**config.mk**
```make
export PLATFORM = ihp-sg13g2
export DESIGN_NAME = fifo_stream_reader
export DESIGN_NICKNAME = d
export VERILOG_FILES = /design/src/rtl/fifo_stream_reader.sv
export SDC_FILE = /design/constraint.sdc
export NUM_CORES = 1
export LEC_CHECK = 0
export BUFFER_PORTS_ARGS = -buffer_cell sg13g2_buf_4
export CELL_PAD_IN_SITES_DETAIL_PLACEMENT = 0
export CELL_PAD_IN_SITES_GLOBAL_PLACEMENT = 2
export CORE_MARGIN = 22
export CORE_UTILIZATION = 33
export DETAILED_ROUTE_END_ITERATION = 10
export MAX_ROUTING_LAYER = Metal4
export PLACE_DENSITY_LB_ADDON = 0.1
export SYNTH_ARGS = -nofsm -noshare
export SYNTH_HDL_FRONTEND = slang
export SYNTH_SLANG_ARGS = --single-unit
```
**constraint.sdc**
```tcl
create_clock -name i_clk -period 1.3 [get_ports i_clk]
set_input_delay 0.065 -clock i_clk [delete_from_list [all_inputs] [get_ports i_clk]]
set_output_delay 0.065 -clock i_clk [all_outputs]
set_load 0.05 [all_outputs]
```
**src/rtl/fifo_stream_reader.sv**
```systemverilog
// Read-side drain engine: issues FIFO reads, absorbs the 1-cycle read latency and
// presents a bubble-free valid/ready stream. Optional TLAST generation under FIFO_READER_TLAST_EN.
module fifo_stream_reader #(
  parameter int P_DATA_WIDTH = 8,
  parameter int P_LVL_W      = 5
) (
  input  logic                    i_clk,
  input  logic                    i_rst_n,
  output logic                    o_fifo_rden,
  input  logic [P_DATA_WIDTH-1:0] i_fifo_rdata,
  input  logic                    i_fifo_rddata_valid,
  input  logic [P_LVL_W-1:0]      i_fifo_level,
  input  logic                    i_flush,
  output logic                    o_tvalid,
  output logic [P_DATA_WIDTH-1:0] o_tdata,
  input  logic                    i_tready,
`ifdef FIFO_READER_TLAST_EN
  input  logic [15:0]             i_cfg_pkt_len,
  output logic                    o_tlast,
`endif
  output logic [1:0]              o_buf_cnt,
  output logic [7:0]              o_drop_cnt
);

  logic [1:0]              occ, occ_nxt;
  logic [P_DATA_WIDTH-1:0] head, head_nxt;
  logic [P_DATA_WIDTH-1:0] skid, skid_nxt;
  logic                    inflight;
  logic                    flush_d;
  logic [7:0]              drop_cnt, drop_nxt;
  logic [2:0]              drop_add;
  logic [8:0]              drop_sum;
  logic [2:0]              room;
  logic                    pop;
  logic                    take;

  assign pop      = o_tvalid & i_tready;
  assign o_tvalid = (occ != 2'd0);
  assign o_tdata  = head;
  assign o_buf_cnt  = occ;
  assign o_drop_cnt = drop_cnt;

  // Words that will still be held after this edge if a read were not issued now.
  assign room = {1'b0, occ} + {2'b00, inflight} - {2'b00, pop};
  assign o_fifo_rden = i_rst_n & (i_fifo_level != '0) & ~i_flush & (room < 3'd2);

  // Data returning in the flush cycle or the one after belongs to the discarded stream.
  assign take = i_fifo_rddata_valid & ~i_flush & ~flush_d;

  always_comb begin
    occ_nxt  = occ;
    head_nxt = head;
    skid_nxt = skid;
    if (i_flush) begin
      occ_nxt = 2'd0;
    end else begin
      case ({pop, take})
        2'b11: begin
          if (occ == 2'd2) begin
            head_nxt = skid;
            skid_nxt = i_fifo_rdata;
          end else begin
            head_nxt = i_fifo_rdata;
          end
        end
        2'b10: begin
          if (occ == 2'd2) head_nxt = skid;
          occ_nxt = occ - 2'd1;
        end
        2'b01: begin
          if (occ == 2'd0) begin
            head_nxt = i_fifo_rdata;
            occ_nxt  = 2'd1;
          end else begin
            skid_nxt = i_fifo_rdata;
            occ_nxt  = 2'd2;
          end
        end
        default: ;
      endcase
    end
  end

  always_comb begin
    drop_add = 3'd0;
    if (i_flush)
      drop_add = {1'b0, occ} - {2'b00, pop} + {2'b00, i_fifo_rddata_valid};
    else if (flush_d & i_fifo_rddata_valid)
      drop_add = 3'd1;
    drop_sum = {1'b0, drop_cnt} + {6'd0, drop_add};
    drop_nxt = drop_sum[8] ? 8'hff : drop_sum[7:0];
  end

  always_ff @(posedge i_clk or negedge i_rst_n) begin
    if (!i_rst_n) begin
      occ      <= 2'd0;
      head     <= '0;
      skid     <= '0;
      inflight <= 1'b0;
      flush_d  <= 1'b0;
      drop_cnt <= 8'd0;
    end else begin
      occ      <= occ_nxt;
      head     <= head_nxt;
      skid     <= skid_nxt;
      inflight <= o_fifo_rden;
      flush_d  <= i_flush;
      drop_cnt <= drop_nxt;
    end
  end

`ifdef FIFO_READER_TLAST_EN
  logic [15:0] beat_cnt;
  logic [15:0] last_idx;

  assign last_idx = (i_cfg_pkt_len == 16'd0) ? 16'd0 : i_cfg_pkt_len - 16'd1;
  // Counter only moves on pop, so tlast is as stable as the head word under backpressure.
  assign o_tlast  = o_tvalid & (beat_cnt == last_idx);

  always_ff @(posedge i_clk or negedge i_rst_n) begin
    if (!i_rst_n)
      beat_cnt <= 16'd0;
    else if (i_flush)
      beat_cnt <= 16'd0;
    else if (pop)
      beat_cnt <= o_tlast ? 16'd0 : beat_cnt + 16'd1;
  end
`endif

endmodule

```
# After elaboration in Yosys (flattened, before gate mapping)
# Cells that the tools add are included.
[word_totals]
ff_bits = 28
latchBits = 0
mem_bits_rw = 0
rom_bits = 0
inputBits = 18
out_inout_bits = 20
word_cells = 51
n_memories = 0
[classes]
add_sub_neg = 6
multipliers = 0
n_div = 0
n_lt_le_gt_ge = 1
n_eq_ne = 8
shift = 0
n_mux = 13
bitwise = 9
n_reduce_logical = 8
[ops]
columns = ["op", "n"]
rows = [
  ["$mux 8", 6],
  ["$pmux 8 s3", 1],
  ["$pmux 8 s2", 1],
  ["$add 8x3->9", 1],
  ["$ne 2x2->1 const B", 4],
  ["$reduce_and 4->1", 2],
  ["$and 1x1->1", 7],
  ["$eq 2x2->1 const B", 3],
  ["$reduce_bool 3->1", 2],
  ["$reduce_bool 5->1", 1],
  ["$mux 2", 2],
  ["$pmux 2 s2", 1],
  ["$reduce_bool 2->1", 2],
  ["$add 2x1->3", 1],
  ["$add 3x1->3", 1],
  ["$lt 3x2->1 const B", 1],
  ["$mux 3", 1],
  ["$sub 2x1->3", 1],
  ["$sub 3x1->3", 1],
  ["$eq 2x1->1 const B", 1],
  ["$logic_not 2->1", 1],
  ["$not 1->1", 2],
  ["$sub 2x1->2 const B", 1],
  ["$mux 1", 1],
]

# Logic depth before layout (Yosys ltp)
# Gate-level depths: netlist (run 1).
[logic_depth]
ltp_word = 7
ltp_mapped = 8
mapped_depth_nobuf = 7

# Worst setup path before layout (run 1)
# Ideal clock, no wire load.
[synth_path]
path_kind = "flip-flop to flip-flop"
from = "reg occ[0] (netlist: o_buf_cnt[0])"
to = "reg drop_cnt[6] (netlist: o_drop_cnt[6])"
setup_ns = 0.124
arrival_ns = 1.341
required_time_ns = 1.176
setup_slack_ns = -0.165
path_stages_with_launch = 9
path_buffers = 1
period_less_slack_ns = 1.465
cell_sequence = "dfrbpq_1 -> buf_4 -> nand2_1 -> o21ai_1 -> a22oi_1 -> o21ai_1 -> nand3_1 -> a21oi_1 -> mux2_1"
[synth_via]
elab_chain_len = 7
[synth_rtl]
columns = ["item", "line", "source"]
rows = [
  ["start, declared", "25", "logic [1:0] occ, occ_nxt;"],
  ["start signal, assigned", "103", "occ <= occ_nxt;"],
  ["$reduce_bool 2->1", "38", "assign o_tvalid = (occ != 2'd0);"],
  ["$and 1x1->1", "37", "assign pop = o_tvalid & i_tready;"],
  ["$sub 2x1->3 (*)", "87", "drop_add = {1'b0, occ} - {2'b00, pop} + {2'b00, i_fifo_rddata_valid};"],
  ["$add 3x1->3 (*)", "87", ""],
  ["$mux 3 (*)", "86", "if (i_flush)"],
  ["$add 8x3->9 (*)", "90", "drop_sum = {1'b0, drop_cnt} + {6'd0, drop_add};"],
  ["$mux 8 (*)", "91", "drop_nxt = drop_sum[8] ? 8'hff : drop_sum[7:0];"],
  ["via drop_nxt[6]", "30", "logic [7:0] drop_cnt, drop_nxt;"],
  ["end signal, assigned", "108", "drop_cnt <= drop_nxt;"],
  ["end, declared", "30", ""],
]
# Mark *: on every way through the listed nets, which the timed path passes. The rest lies on a longest branch.
# A chain may end at the register's enable or synchronous reset.

# Worst setup path in the final report (run 1)
[layout_path]
from = "reg occ[1] (netlist: o_buf_cnt[1])"
to = "reg drop_cnt[4] (netlist: o_drop_cnt[4])"
# Same word-level chain as after synthesis.

==> flow_summary.toml, run 1 <==
[clock_network]
clock_latency_ns = 0.20
cts_buffers = 5
cts_tree = "built"
cts.path.max_buffers = 2
htreeDepth = 2
cts_sinks = 28
cts_root_buf = "buf_4"
cts.clk_slew.worst_paths_ns = 0.05

[cells_and_area]
drive_gt1_share_pct = 27.0
fin_util_pct = 43.8
area_growth_pct = 26.3
antennaDiodeCount = 0
fin_cells = 204
nets = 222

[routing]
avgRoutedWirePerCell_um = 25.1
ant_nets = 0
drcViolationCount = 0
dr.pass1.iters = 4
via_per_inst = 5.84
first_iter_violations = 55
num_vias = 1191
wl_mm = 5.11

[timing]
fin_worst_skew_ns = 0.00225
drv_fanout = 0
drv_slew = 0
setup_violations = 0
fin_crit_ns = 1.22
worst_slew_pin_slew_ns = 0.245
hold_slack_ns = 0.0505
period_share_pct = 93.7
hold_viol = 0
relSlewSlack_pct = 90.2
fmax_ghz = 0.821

[power_and_ir_drop]
p_sw_share_pct = 28.1
clkPwrFrac_pct = 12.6
pwr-share-seq_pct = 57.1
pwr-share-comb_pct = 30.3
peakVddDrop_v = 0.00538
p_leak_uw = 0.300
p_int_uw = 2000
power_density_nw_per_um2 = 798
netSwitchingPower_uw = 779

[floorplanning]
dieArea_um2 = 18300
taps = 0
start_util_pct = 34.7
ios = 38
rows = 23
die_w_um = 135
fp.dieH_um = 135
coreArea_um2 = 7930

[global_routing]
grt.overflow.total = 0
grt_pass1_wl_mm = 8.11
antenna_found_initial = 0
grt.total_usage_pct = 5.68
grt_max_degree = 9
grt_pass1_vias = 1286

[critical_path]
path_class = "flop to flop"
arrival_ns = 1.30
end_kind = "flop"
worstPathRequired_ns = 1.38
worstSetupStartpointType = "flop"
cp_max_fo = 5

[place]
gp_congestion = 0.638
port_buffers = 37
place_hpwl_mm = 4.11
dp_cells = 194

[synth]
synth_area_leaders = "dfrbpq_1, mux2_1, a21oi_1, o21ai_1, nand2_1"
ys_warn_count = 1
synth_top_cell_area_share_pct = 49.8
synth_top_cell_by_area = "dfrbpq_1"
ys_ff_latch = 28
syn_nets = 161
synth.distinct_cells = 28
seq_area_frac_synth_pct = 49.8
synth_area_per_cell_um2 = 19.2
synthCells = 143
syn-cell-area_um2 = 2750

[worst_hold_path]
hp-class = "input pin to async pin"

[outcome]
outcome = "finished, final reports clean"

[job]
maxCapViolCount = 0
==> worst paths after layout <==
check                                    startpoint                 endpoint  slack (ns)  cells past startpoint
setup / recovery           o_buf_cnt[1]$_DFFE_PN0P_  o_drop_cnt[4]$_DFF_PN0_        0.08                      8
hold / removal                              i_rst_n  o_drop_cnt[1]$_DFF_PN0_        0.05                      1
setup reg to reg           o_buf_cnt[1]$_DFFE_PN0P_  o_drop_cnt[4]$_DFF_PN0_        0.08                      8
hold reg to reg              o_tdata[7]$_DFFE_PN0P_   o_tdata[7]$_DFFE_PN0P_        0.32                      1
max in group asynchronous                   i_rst_n      skid[7]$_DFFE_PN0P_        0.79                      3
min in group i_clk                          i_rst_n       inflight$_DFF_PN0_        0.05                      3
==> metal layers <==
metal	vias up	track usage (%)	wire [µm]
Metal5	-	-	0
Metal4	0	0	13
Metal3	4	7.29	2490
Metal2	541	9.23	2610
Metal1	646	-	-
==> per-stage QoR <==
step,total power [µW],area [µm²],TNS (ns),setup WS [ns]
after global routing,2900,3480,-0.00500,-0.00500
final,2780,3480,0,0.0815
after detailed placement,2450,3350,0,0.0735
after floorplan,2120,2770,-0.0353,-0.0190
after global placement,2450,3350,0,0.0795
after CTS,2800,3460,0,0.0531
==> power by group through the flow <==
stage          Clock, µW  Sequential [µW]  Combinational [µW]
3_3_place_gp           0             1600                 848
2_1_floorplan          0             1840                 285
4_1_cts              366             1590                 851
6_report             349             1580                 842
5_1_grt              392             1610                 902
3_5_place_dp           0             1610                 841
==> critical path: stages (launching register included) <==
cell and delay, ns:
dfrbpq_2 0.21, and2_1 0.11, xor2_1 0.12, a22oi_1 0.09
o21ai_1 0.12, buf_1 0.11, and3_1 0.14, o21ai_1 0.07
mux2_1 0.14
==> synth_stat cells <==
| cell | number |
|---|---|
| dfrbpq_1 | 28 |
| mux2_1 | 28 |
| a21oi_1 | 10 |
| nand2_1 | 10 |
| nor2_1 | 10 |
| o21ai_1 | 9 |
| inv_1 | 8 |
| a22oi_1 | 4 |
| a21o_1 | 3 |
| buf_8 | 3 |
| nand2b_1 | 3 |
| nand3_1 | 3 |
| xnor2_1 | 3 |
| xor2_1 | 3 |
| and2_1 | 2 |
| and3_1 | 2 |
| nand4_1 | 2 |
| or2_1 | 2 |
| a21oi_2 | 1 |
| and4_2 | 1 |
| buf_4 | 1 |
| inv_4 | 1 |
| nand2b_2 | 1 |
| nand3b_1 | 1 |
| nor2b_1 | 1 |
| nor3_2 | 1 |
| nor4_1 | 1 |
| or4_1 | 1 |
==> placed cells by master (no fill, tap or decap) <==
cell type,n
nor2b_1,1
or2_1,2
and4_2,1
a21o_1,3
dfrbpq_1,26
nand3_1,3
nand2_2,2
mux2_1,28
nand2b_1,3
nand2_1,8
xnor2_1,3
and3_1,2
buf_1,18
a21oi_1,10
buf_2,3
a21oi_2,1
nor2_1,10
xor2_1,3
dfrbpq_2,2
a22oi_1,4
nand2b_2,1
o21ai_1,9
nor3_2,1
or4_1,1
nand3b_1,1
inv_1,8
and2_1,2
nor4_1,1
dlygate4sd3_1,1
inv_4,1
nand4_1,2
buf_4,43
==> logic make-up (layout without fill, tap and decap cells) <==
group / Yosys count / in the layout / synth area share, %
simple gates: 41 / 41 / 13.7
mux: 28 / 28 / 18.5
flops: 28 / 28 / 49.8
compound gates: 27 / 27 / 9.75
buf+inv: 13 / 74 / 5.08
xor+xnor: 6 / 6 / 3.16
==> flip-flops by register name (all words and copies together), names as in the netlist <==
name,flops
o_buf_cnt,2
o_tdata,8
flush_d,1
o_drop_cnt,8
skid,8
inflight,1
==> cell type report <==
| type | instances | area, µm² |
|---|---|---|
| fill | 485 | 4450 |
| clock buffer | 7 | 87.1 |
| multi-input combinational | 102 | 1250 |
| inverter | 9 | 54.4 |
| timing repair buffer | 58 | 711 |
| sequential | 28 | 1380 |
==> repair_timing <==
action                                  4_1_cts  5_1_grt
setup buffers                                 0        2
gates resized for setup                       0        1
endpoints found under the setup margin        0        4
hold buffers                                  1        0
hold endpoints to repair                      1        0
Power figures use the tool's default switching activity.
==> run 2: changes to the inputs <==
--- a/config.mk
+++ b/config.mk
@@ -9,7 +9,8 @@
 export CELL_PAD_IN_SITES_DETAIL_PLACEMENT = 0
 export CELL_PAD_IN_SITES_GLOBAL_PLACEMENT = 2
 export CORE_MARGIN = 22
-export CORE_UTILIZATION = 33
+export CORE_UTILIZATION = 34
+export CTS_BUF_LIST = sg13g2_buf_4 sg13g2_buf_8
 export DETAILED_ROUTE_END_ITERATION = 10
 export MAX_ROUTING_LAYER = Metal4
 export PLACE_DENSITY_LB_ADDON = 0.1
==> run 2 against run 1 <==
Cell count down 0.49%. Via count down 0.76%. Flip-flop and latch count unchanged. Core utilization up 0.75 points. Critical path depth unchanged. Total power up 0.15%. Global-route usage up 0.067 points. Non-clock buffer count down 2. Largest cell class unchanged. The run now ends with setup timing unresolved.
==> flow_summary.toml, run 2 (synthesis gave the netlist of run 1 again) <==
[cells_and_area]
final_cell_mix = "buf_4, mux2_1, dfrbpq_1"
drive_gt1_share_pct = 28.1
layout_commonest_cell = "buf_4"
fin_cells = 203
antennaDiodeCount = 0
fin_util_pct = 44.6
area_growth_pct = 26.4
nets = 220

[global_routing]
grt_max_degree = 9
grt_pass1_wl_mm = 8.12
grt.overflow.total = 0
grt_pass1_vias = 1277
antenna_found_initial = 0
grt.total_usage_pct = 5.75

[outcome]
outcome = "complete, but fails checks"
violations = "setup timing"

[floorplanning]
ios = 38
dieArea_um2 = 17900
fp.dieH_um = 134
start_util_pct = 35.3
rows = 23
taps = 0
die_w_um = 134
coreArea_um2 = 7800

[timing]
fmax_ghz = 0.751
worst_slew_pin_slew_ns = 0.205
fin_worst_skew_ns = 0.00414
period_share_pct = 102
hold_viol = 0
finalSetupTns_ns = -0.0600
rsz0062_at_grt = "true"
drv_slew = 0
fin_ws_ns = -0.0317
relSlewSlack_pct = 91.8
fin_crit_ns = 1.33
setup_violations = 3
drv_fanout = 0

[place]
gp_congestion = 0.616
place_hpwl_mm = 4.06
dp_slack_ns = 0.0394
port_buffers = 37
dp_cells = 189

[critical_path]
crit_slowest_cell = "dfrbpq_2"
cp_max_fo = 5
cp-startpoint = "o_buf_cnt[1]$_DFFE_PN0P_"
crit_chain = "and2_2 -> xor2_1 -> a22oi_1 -> o21ai_1 -> nand3_1 -> buf_1 -> nand2_2 -> mux2_1"
cpPeakStageDelay_ns = 0.21
worstSetupStartpointType = "flop"
worstPathRequired_ns = 1.38
path_class = "flop to flop"
end_kind = "flop"
r2r_start = "o_buf_cnt[1]$_DFFE_PN0P_"
arrival_ns = 1.42

[power_and_ir_drop]
power.total_uw = 2780
p_leak_uw = 0.288
peakVddDrop_v = 0.00693
power_density_nw_per_um2 = 799

[clock_network]
cts_buffers = 5
clock_latency_ns = 0.20
cts_root_buf = "buf_4"
cts.path.max_buffers = 2
htreeDepth = 2
cts_sinks = 28
cts.clk_slew.worst_paths_ns = 0.05
cts_tree = "built"

[routing]
wl_mm = 5.15
maxUsedRoutingLayer = "Metal4"
metal2_length_mm = 2.68
drcViolationCount = 0
ant_nets = 0
via_per_inst = 5.82
num_vias = 1182
first_iter_violations = 55
avgRoutedWirePerCell_um = 25.4
dr.pass1.iters = 4
wl_metal3_mm = 2.43
dr_wl_metal4_um = 39

[worst_hold_path]
hp-class = "input pin to flop"
min_from = "i_flush"

[job]
maxCapViolCount = 0
==> run 2: worst paths after layout <==
path / to / slack, ns / cells past startpoint
setup / recovery: o_drop_cnt[3]$_DFF_PN0_ / -0.03 / 8
hold / removal: o_buf_cnt[0]$_DFFE_PN0P_ / 0.02 / 2
setup reg to reg: o_drop_cnt[3]$_DFF_PN0_ / -0.03 / 8
hold reg to reg: o_tdata[1]$_DFFE_PN0P_ / 0.32 / 1
max in group asynchronous: o_tdata[6]$_DFFE_PN0P_ / 0.73 / 3
min in group asynchronous: o_buf_cnt[0]$_DFFE_PN0P_ / 0.08 / 1
==> run 2: repair_timing <==
item | 4_1_cts | 5_1_grt
gates resized for setup | 0 | 3
setup endpoints to repair | 0 | 6
setup buffers | 0 | 5
endpoints found under the hold margin | 1 | 0
hold buffers | 1 | 0
==> run 2: layer usage <==
layer	vias up	GRT usage, %
Metal5	-	-
Metal4	0	0
Metal3	9	6.82
Metal2	528	10.1
Metal1	645	-
==> run 2: stage by stage <==
step / hold WS, ns / cell area, µm²
finish: 0.0246 / 3480
global route: 0.0199 / 3480
CTS: 0.0173 / 3430
detailed placement: 0.191 / 3330
global placement: 0.189 / 3330
floorplan: 0.0972 / 2770
==> run 2: final cells by class <==
type	instances	area, µm²
repair buffers	56	706
inverters	9	54.4
fillers	485	4320
flip-flops and latches	28	1380
clock buffers	5	72.6
multi-input cells	102	1260
clock inverters	3	16.3
==> run 2: critical path, delay by kind of cell, from the launching register on <==
family                    cells  cell delay, ns
and+or+nand+nor               3            0.36
AOI/OAI and AO/OA             2            0.25
DFF                           1            0.21
muxes                         1            0.15
xor gates and xnor gates      1            0.13
buffers and inverters         1            0.12
==> run 2: power breakdown <==
part | internal, µW | switching (µW) | total [µW]
Combinational | 373 | 477 | 850
Clock | 150 | 187 | 337
Sequential | 1470 | 126 | 1590
==> run 3: changes to the inputs <==
--- a/config.mk
+++ b/config.mk
@@ -8,12 +8,14 @@
 export BUFFER_PORTS_ARGS = -buffer_cell sg13g2_buf_4
 export CELL_PAD_IN_SITES_DETAIL_PLACEMENT = 0
 export CELL_PAD_IN_SITES_GLOBAL_PLACEMENT = 2
+export CORE_ASPECT_RATIO = 0.9
 export CORE_MARGIN = 22
 export CORE_UTILIZATION = 34
 export CTS_BUF_LIST = sg13g2_buf_4 sg13g2_buf_8
 export DETAILED_ROUTE_END_ITERATION = 10
 export MAX_ROUTING_LAYER = Metal4
 export PLACE_DENSITY_LB_ADDON = 0.1
+export REMOVE_ABC_BUFFERS = 1
 export SYNTH_ARGS = -nofsm -noshare
 export SYNTH_HDL_FRONTEND = slang
 export SYNTH_SLANG_ARGS = --single-unit
==> run 3 against run 2 <==
The run now ends clean. Die area about the same. Design area up 0.68%. First-iteration DRC count down 20%. Non-clock buffer count up 2. Sequential share of layout area down 0.27 points. Largest power group unchanged. Hold slack better by 0.040 ns. Combinational power about the same. Flip-flop and latch count unchanged.
==> flow_summary.toml, run 3 (synthesis gave the netlist of run 1 again) <==
[floorplanning]
coreArea_um2 = 7860
die_w_um = 139
ios = 38
dieArea_um2 = 18000
rows = 22
fp.dieH_um = 129
start_util_pct = 35.0
taps = 0

[clock_network]
cts_sinks = 28
cts_buffers = 5
cts_root_buf = "buf_4"
htreeDepth = 2
cts.clk_slew.worst_paths_ns = 0.05
cts_tree = "built"
clock_latency_ns = 0.20
cts.path.max_buffers = 2

[power_and_ir_drop]
power_density_nw_per_um2 = 789
power.total_uw = 2760
peakVddDrop_v = 0.00619
p_leak_uw = 0.295

[worst_hold_path]
holdPathEnd = "skid[5]$_DFFE_PN0P_"
min_from = "i_fifo_rdata[5]"
hp-class = "input pin to flop"
whs_path_depth = 2

[timing]
setup_violations = 0
relSlewSlack_pct = 90.9
rsz0062_at_grt = "true"
fin_worst_skew_ns = 0.00721
worst_slew_pin_slew_ns = 0.229
hold_slack_ns = 0.0643
drv_slew = 0
period_share_pct = 95.5
fmax_ghz = 0.806
drv_fanout = 0
finalSetupTns_ns = 0
fin_crit_ns = 1.24
hold_viol = 0

[critical_path]
rr_worst_depth = 9
cp_max_fo = 4
worstSetupStartpointType = "flop"
path_class = "flop to flop"
r2r_start = "o_buf_cnt[1]$_DFFE_PN0P_"
r2r_end = "o_drop_cnt[6]$_DFF_PN0_"
arrival_ns = 1.32
worstPathRequired_ns = 1.38
rrSetupSlack_ns = 0.06
end_kind = "flop"

[global_routing]
grt_pass1_wl_mm = 8.14
grt_max_degree = 9
grt_pass1_vias = 1272
grt.total_usage_pct = 5.90
grt.overflow.total = 0
antenna_found_initial = 0

[job]
maxCapViolCount = 0

[cells_and_area]
nets = 222
area_growth_pct = 27.3
antennaDiodeCount = 0
fin_cells = 202
fin_util_pct = 44.6
drive_gt1_share_pct = 28.2
layout_commonest_cell = "buf_4"
final_cell_mix = "buf_4, mux2_1, dfrbpq_1"

[routing]
dr.pass1.iters = 4
avgRoutedWirePerCell_um = 25.8
wl_mm = 5.22
drcViolationCount = 0
ant_nets = 0
via_per_inst = 5.77
first_iter_violations = 44
num_vias = 1165

[place]
dp_cells = 191
port_buffers = 37
place_hpwl_mm = 4.12
gp_congestion = 0.623

[outcome]
outcome = "finished, final reports clean"
run 3: cell types whose count changed in the layout (fill, tap and decap cells not counted):
| cell | previous run | this run |
|---|---|---|
| buf_2 | 3 | 1 |
| a21oi_1 | 9 | 8 |
| buf_8 | 1 | 2 |
| a21oi_2 | 2 | 3 |
| buf_1 | 14 | 15 |
| nand2_2 | 2 | 0 |
| buf_4 | 42 | 44 |
| nand2_1 | 8 | 10 |
| inv_1 | 11 | 8 |
run 3: per-stage QoR:
step	area (µm²)	setup slack [ns]
after floorplan	2670	-0.185
after global routing	3500	-0.0169
final	3500	0.0591
after global placement	3310	0.00353
after detailed placement	3310	-0.00454
after CTS	3400	-0.0181
run 3: report_power, final:
part / internal [µW] / switching (µW)
sequential: 1470 / 126
clock: 143 / 178
combinational: 377 / 475
run 3: routing by layer:
metal	GRT usage [%]	part of all wire [%]	routed length, µm	vias to the layer above
Metal1	-	-	-	645
Metal2	10.3	53	2740	511
Metal3	6.87	47	2430	9
Metal4	0.137	0.82	43	0
Metal5	-	0	0	-
run 3: worst max path at each step:
stage	start	slack (ns)	to
after floorplan	o_buf_cnt[1]$_DFFE_PN0P_	-0.18	o_drop_cnt[6]$_DFF_PN0_
after global placement	o_buf_cnt[1]$_DFFE_PN0P_	0.004	o_drop_cnt[6]$_DFF_PN0_
after detailed placement	o_buf_cnt[1]$_DFFE_PN0P_	-0.005	o_drop_cnt[6]$_DFF_PN0_
after CTS	o_buf_cnt[1]$_DFFE_PN0P_	-0.02	o_drop_cnt[6]$_DFF_PN0_
after global routing	o_buf_cnt[1]$_DFFE_PN0P_	-0.02	o_drop_cnt[6]$_DFF_PN0_
final	o_buf_cnt[1]$_DFFE_PN0P_	0.06	o_drop_cnt[6]$_DFF_PN0_
run 3: final cells by class:
cell class                 instances  area (µm²)
timing repair buffer              58         748
sequential                        28        1380
multi-input combinational        102        1250
fill                             469        4360
clock buffer                       5        72.6
inverter                           9        54.4
run 3: repair_timing:
action | 4_1_cts | 5_1_grt
gates cloned | 0 | 0
hold buffers | 1 | 0
endpoints found under the hold margin | 1 | 0
resized for setup | 0 | 7
pin swaps | 0 | 4
endpoints found under the setup margin | 1 | 22
setup buffers | 0 | 5
run 3: critical path, cell delays in order, from the launching register on:
cell and delay [ns]:
dfrbpq_2 0.21, and2_2 0.11, xor2_1 0.12, a22oi_1 0.09, buf_2 0.10, nand2_1 0.06
nand3_1 0.08, buf_4 0.10, a21oi_2 0.08, mux2_1 0.17
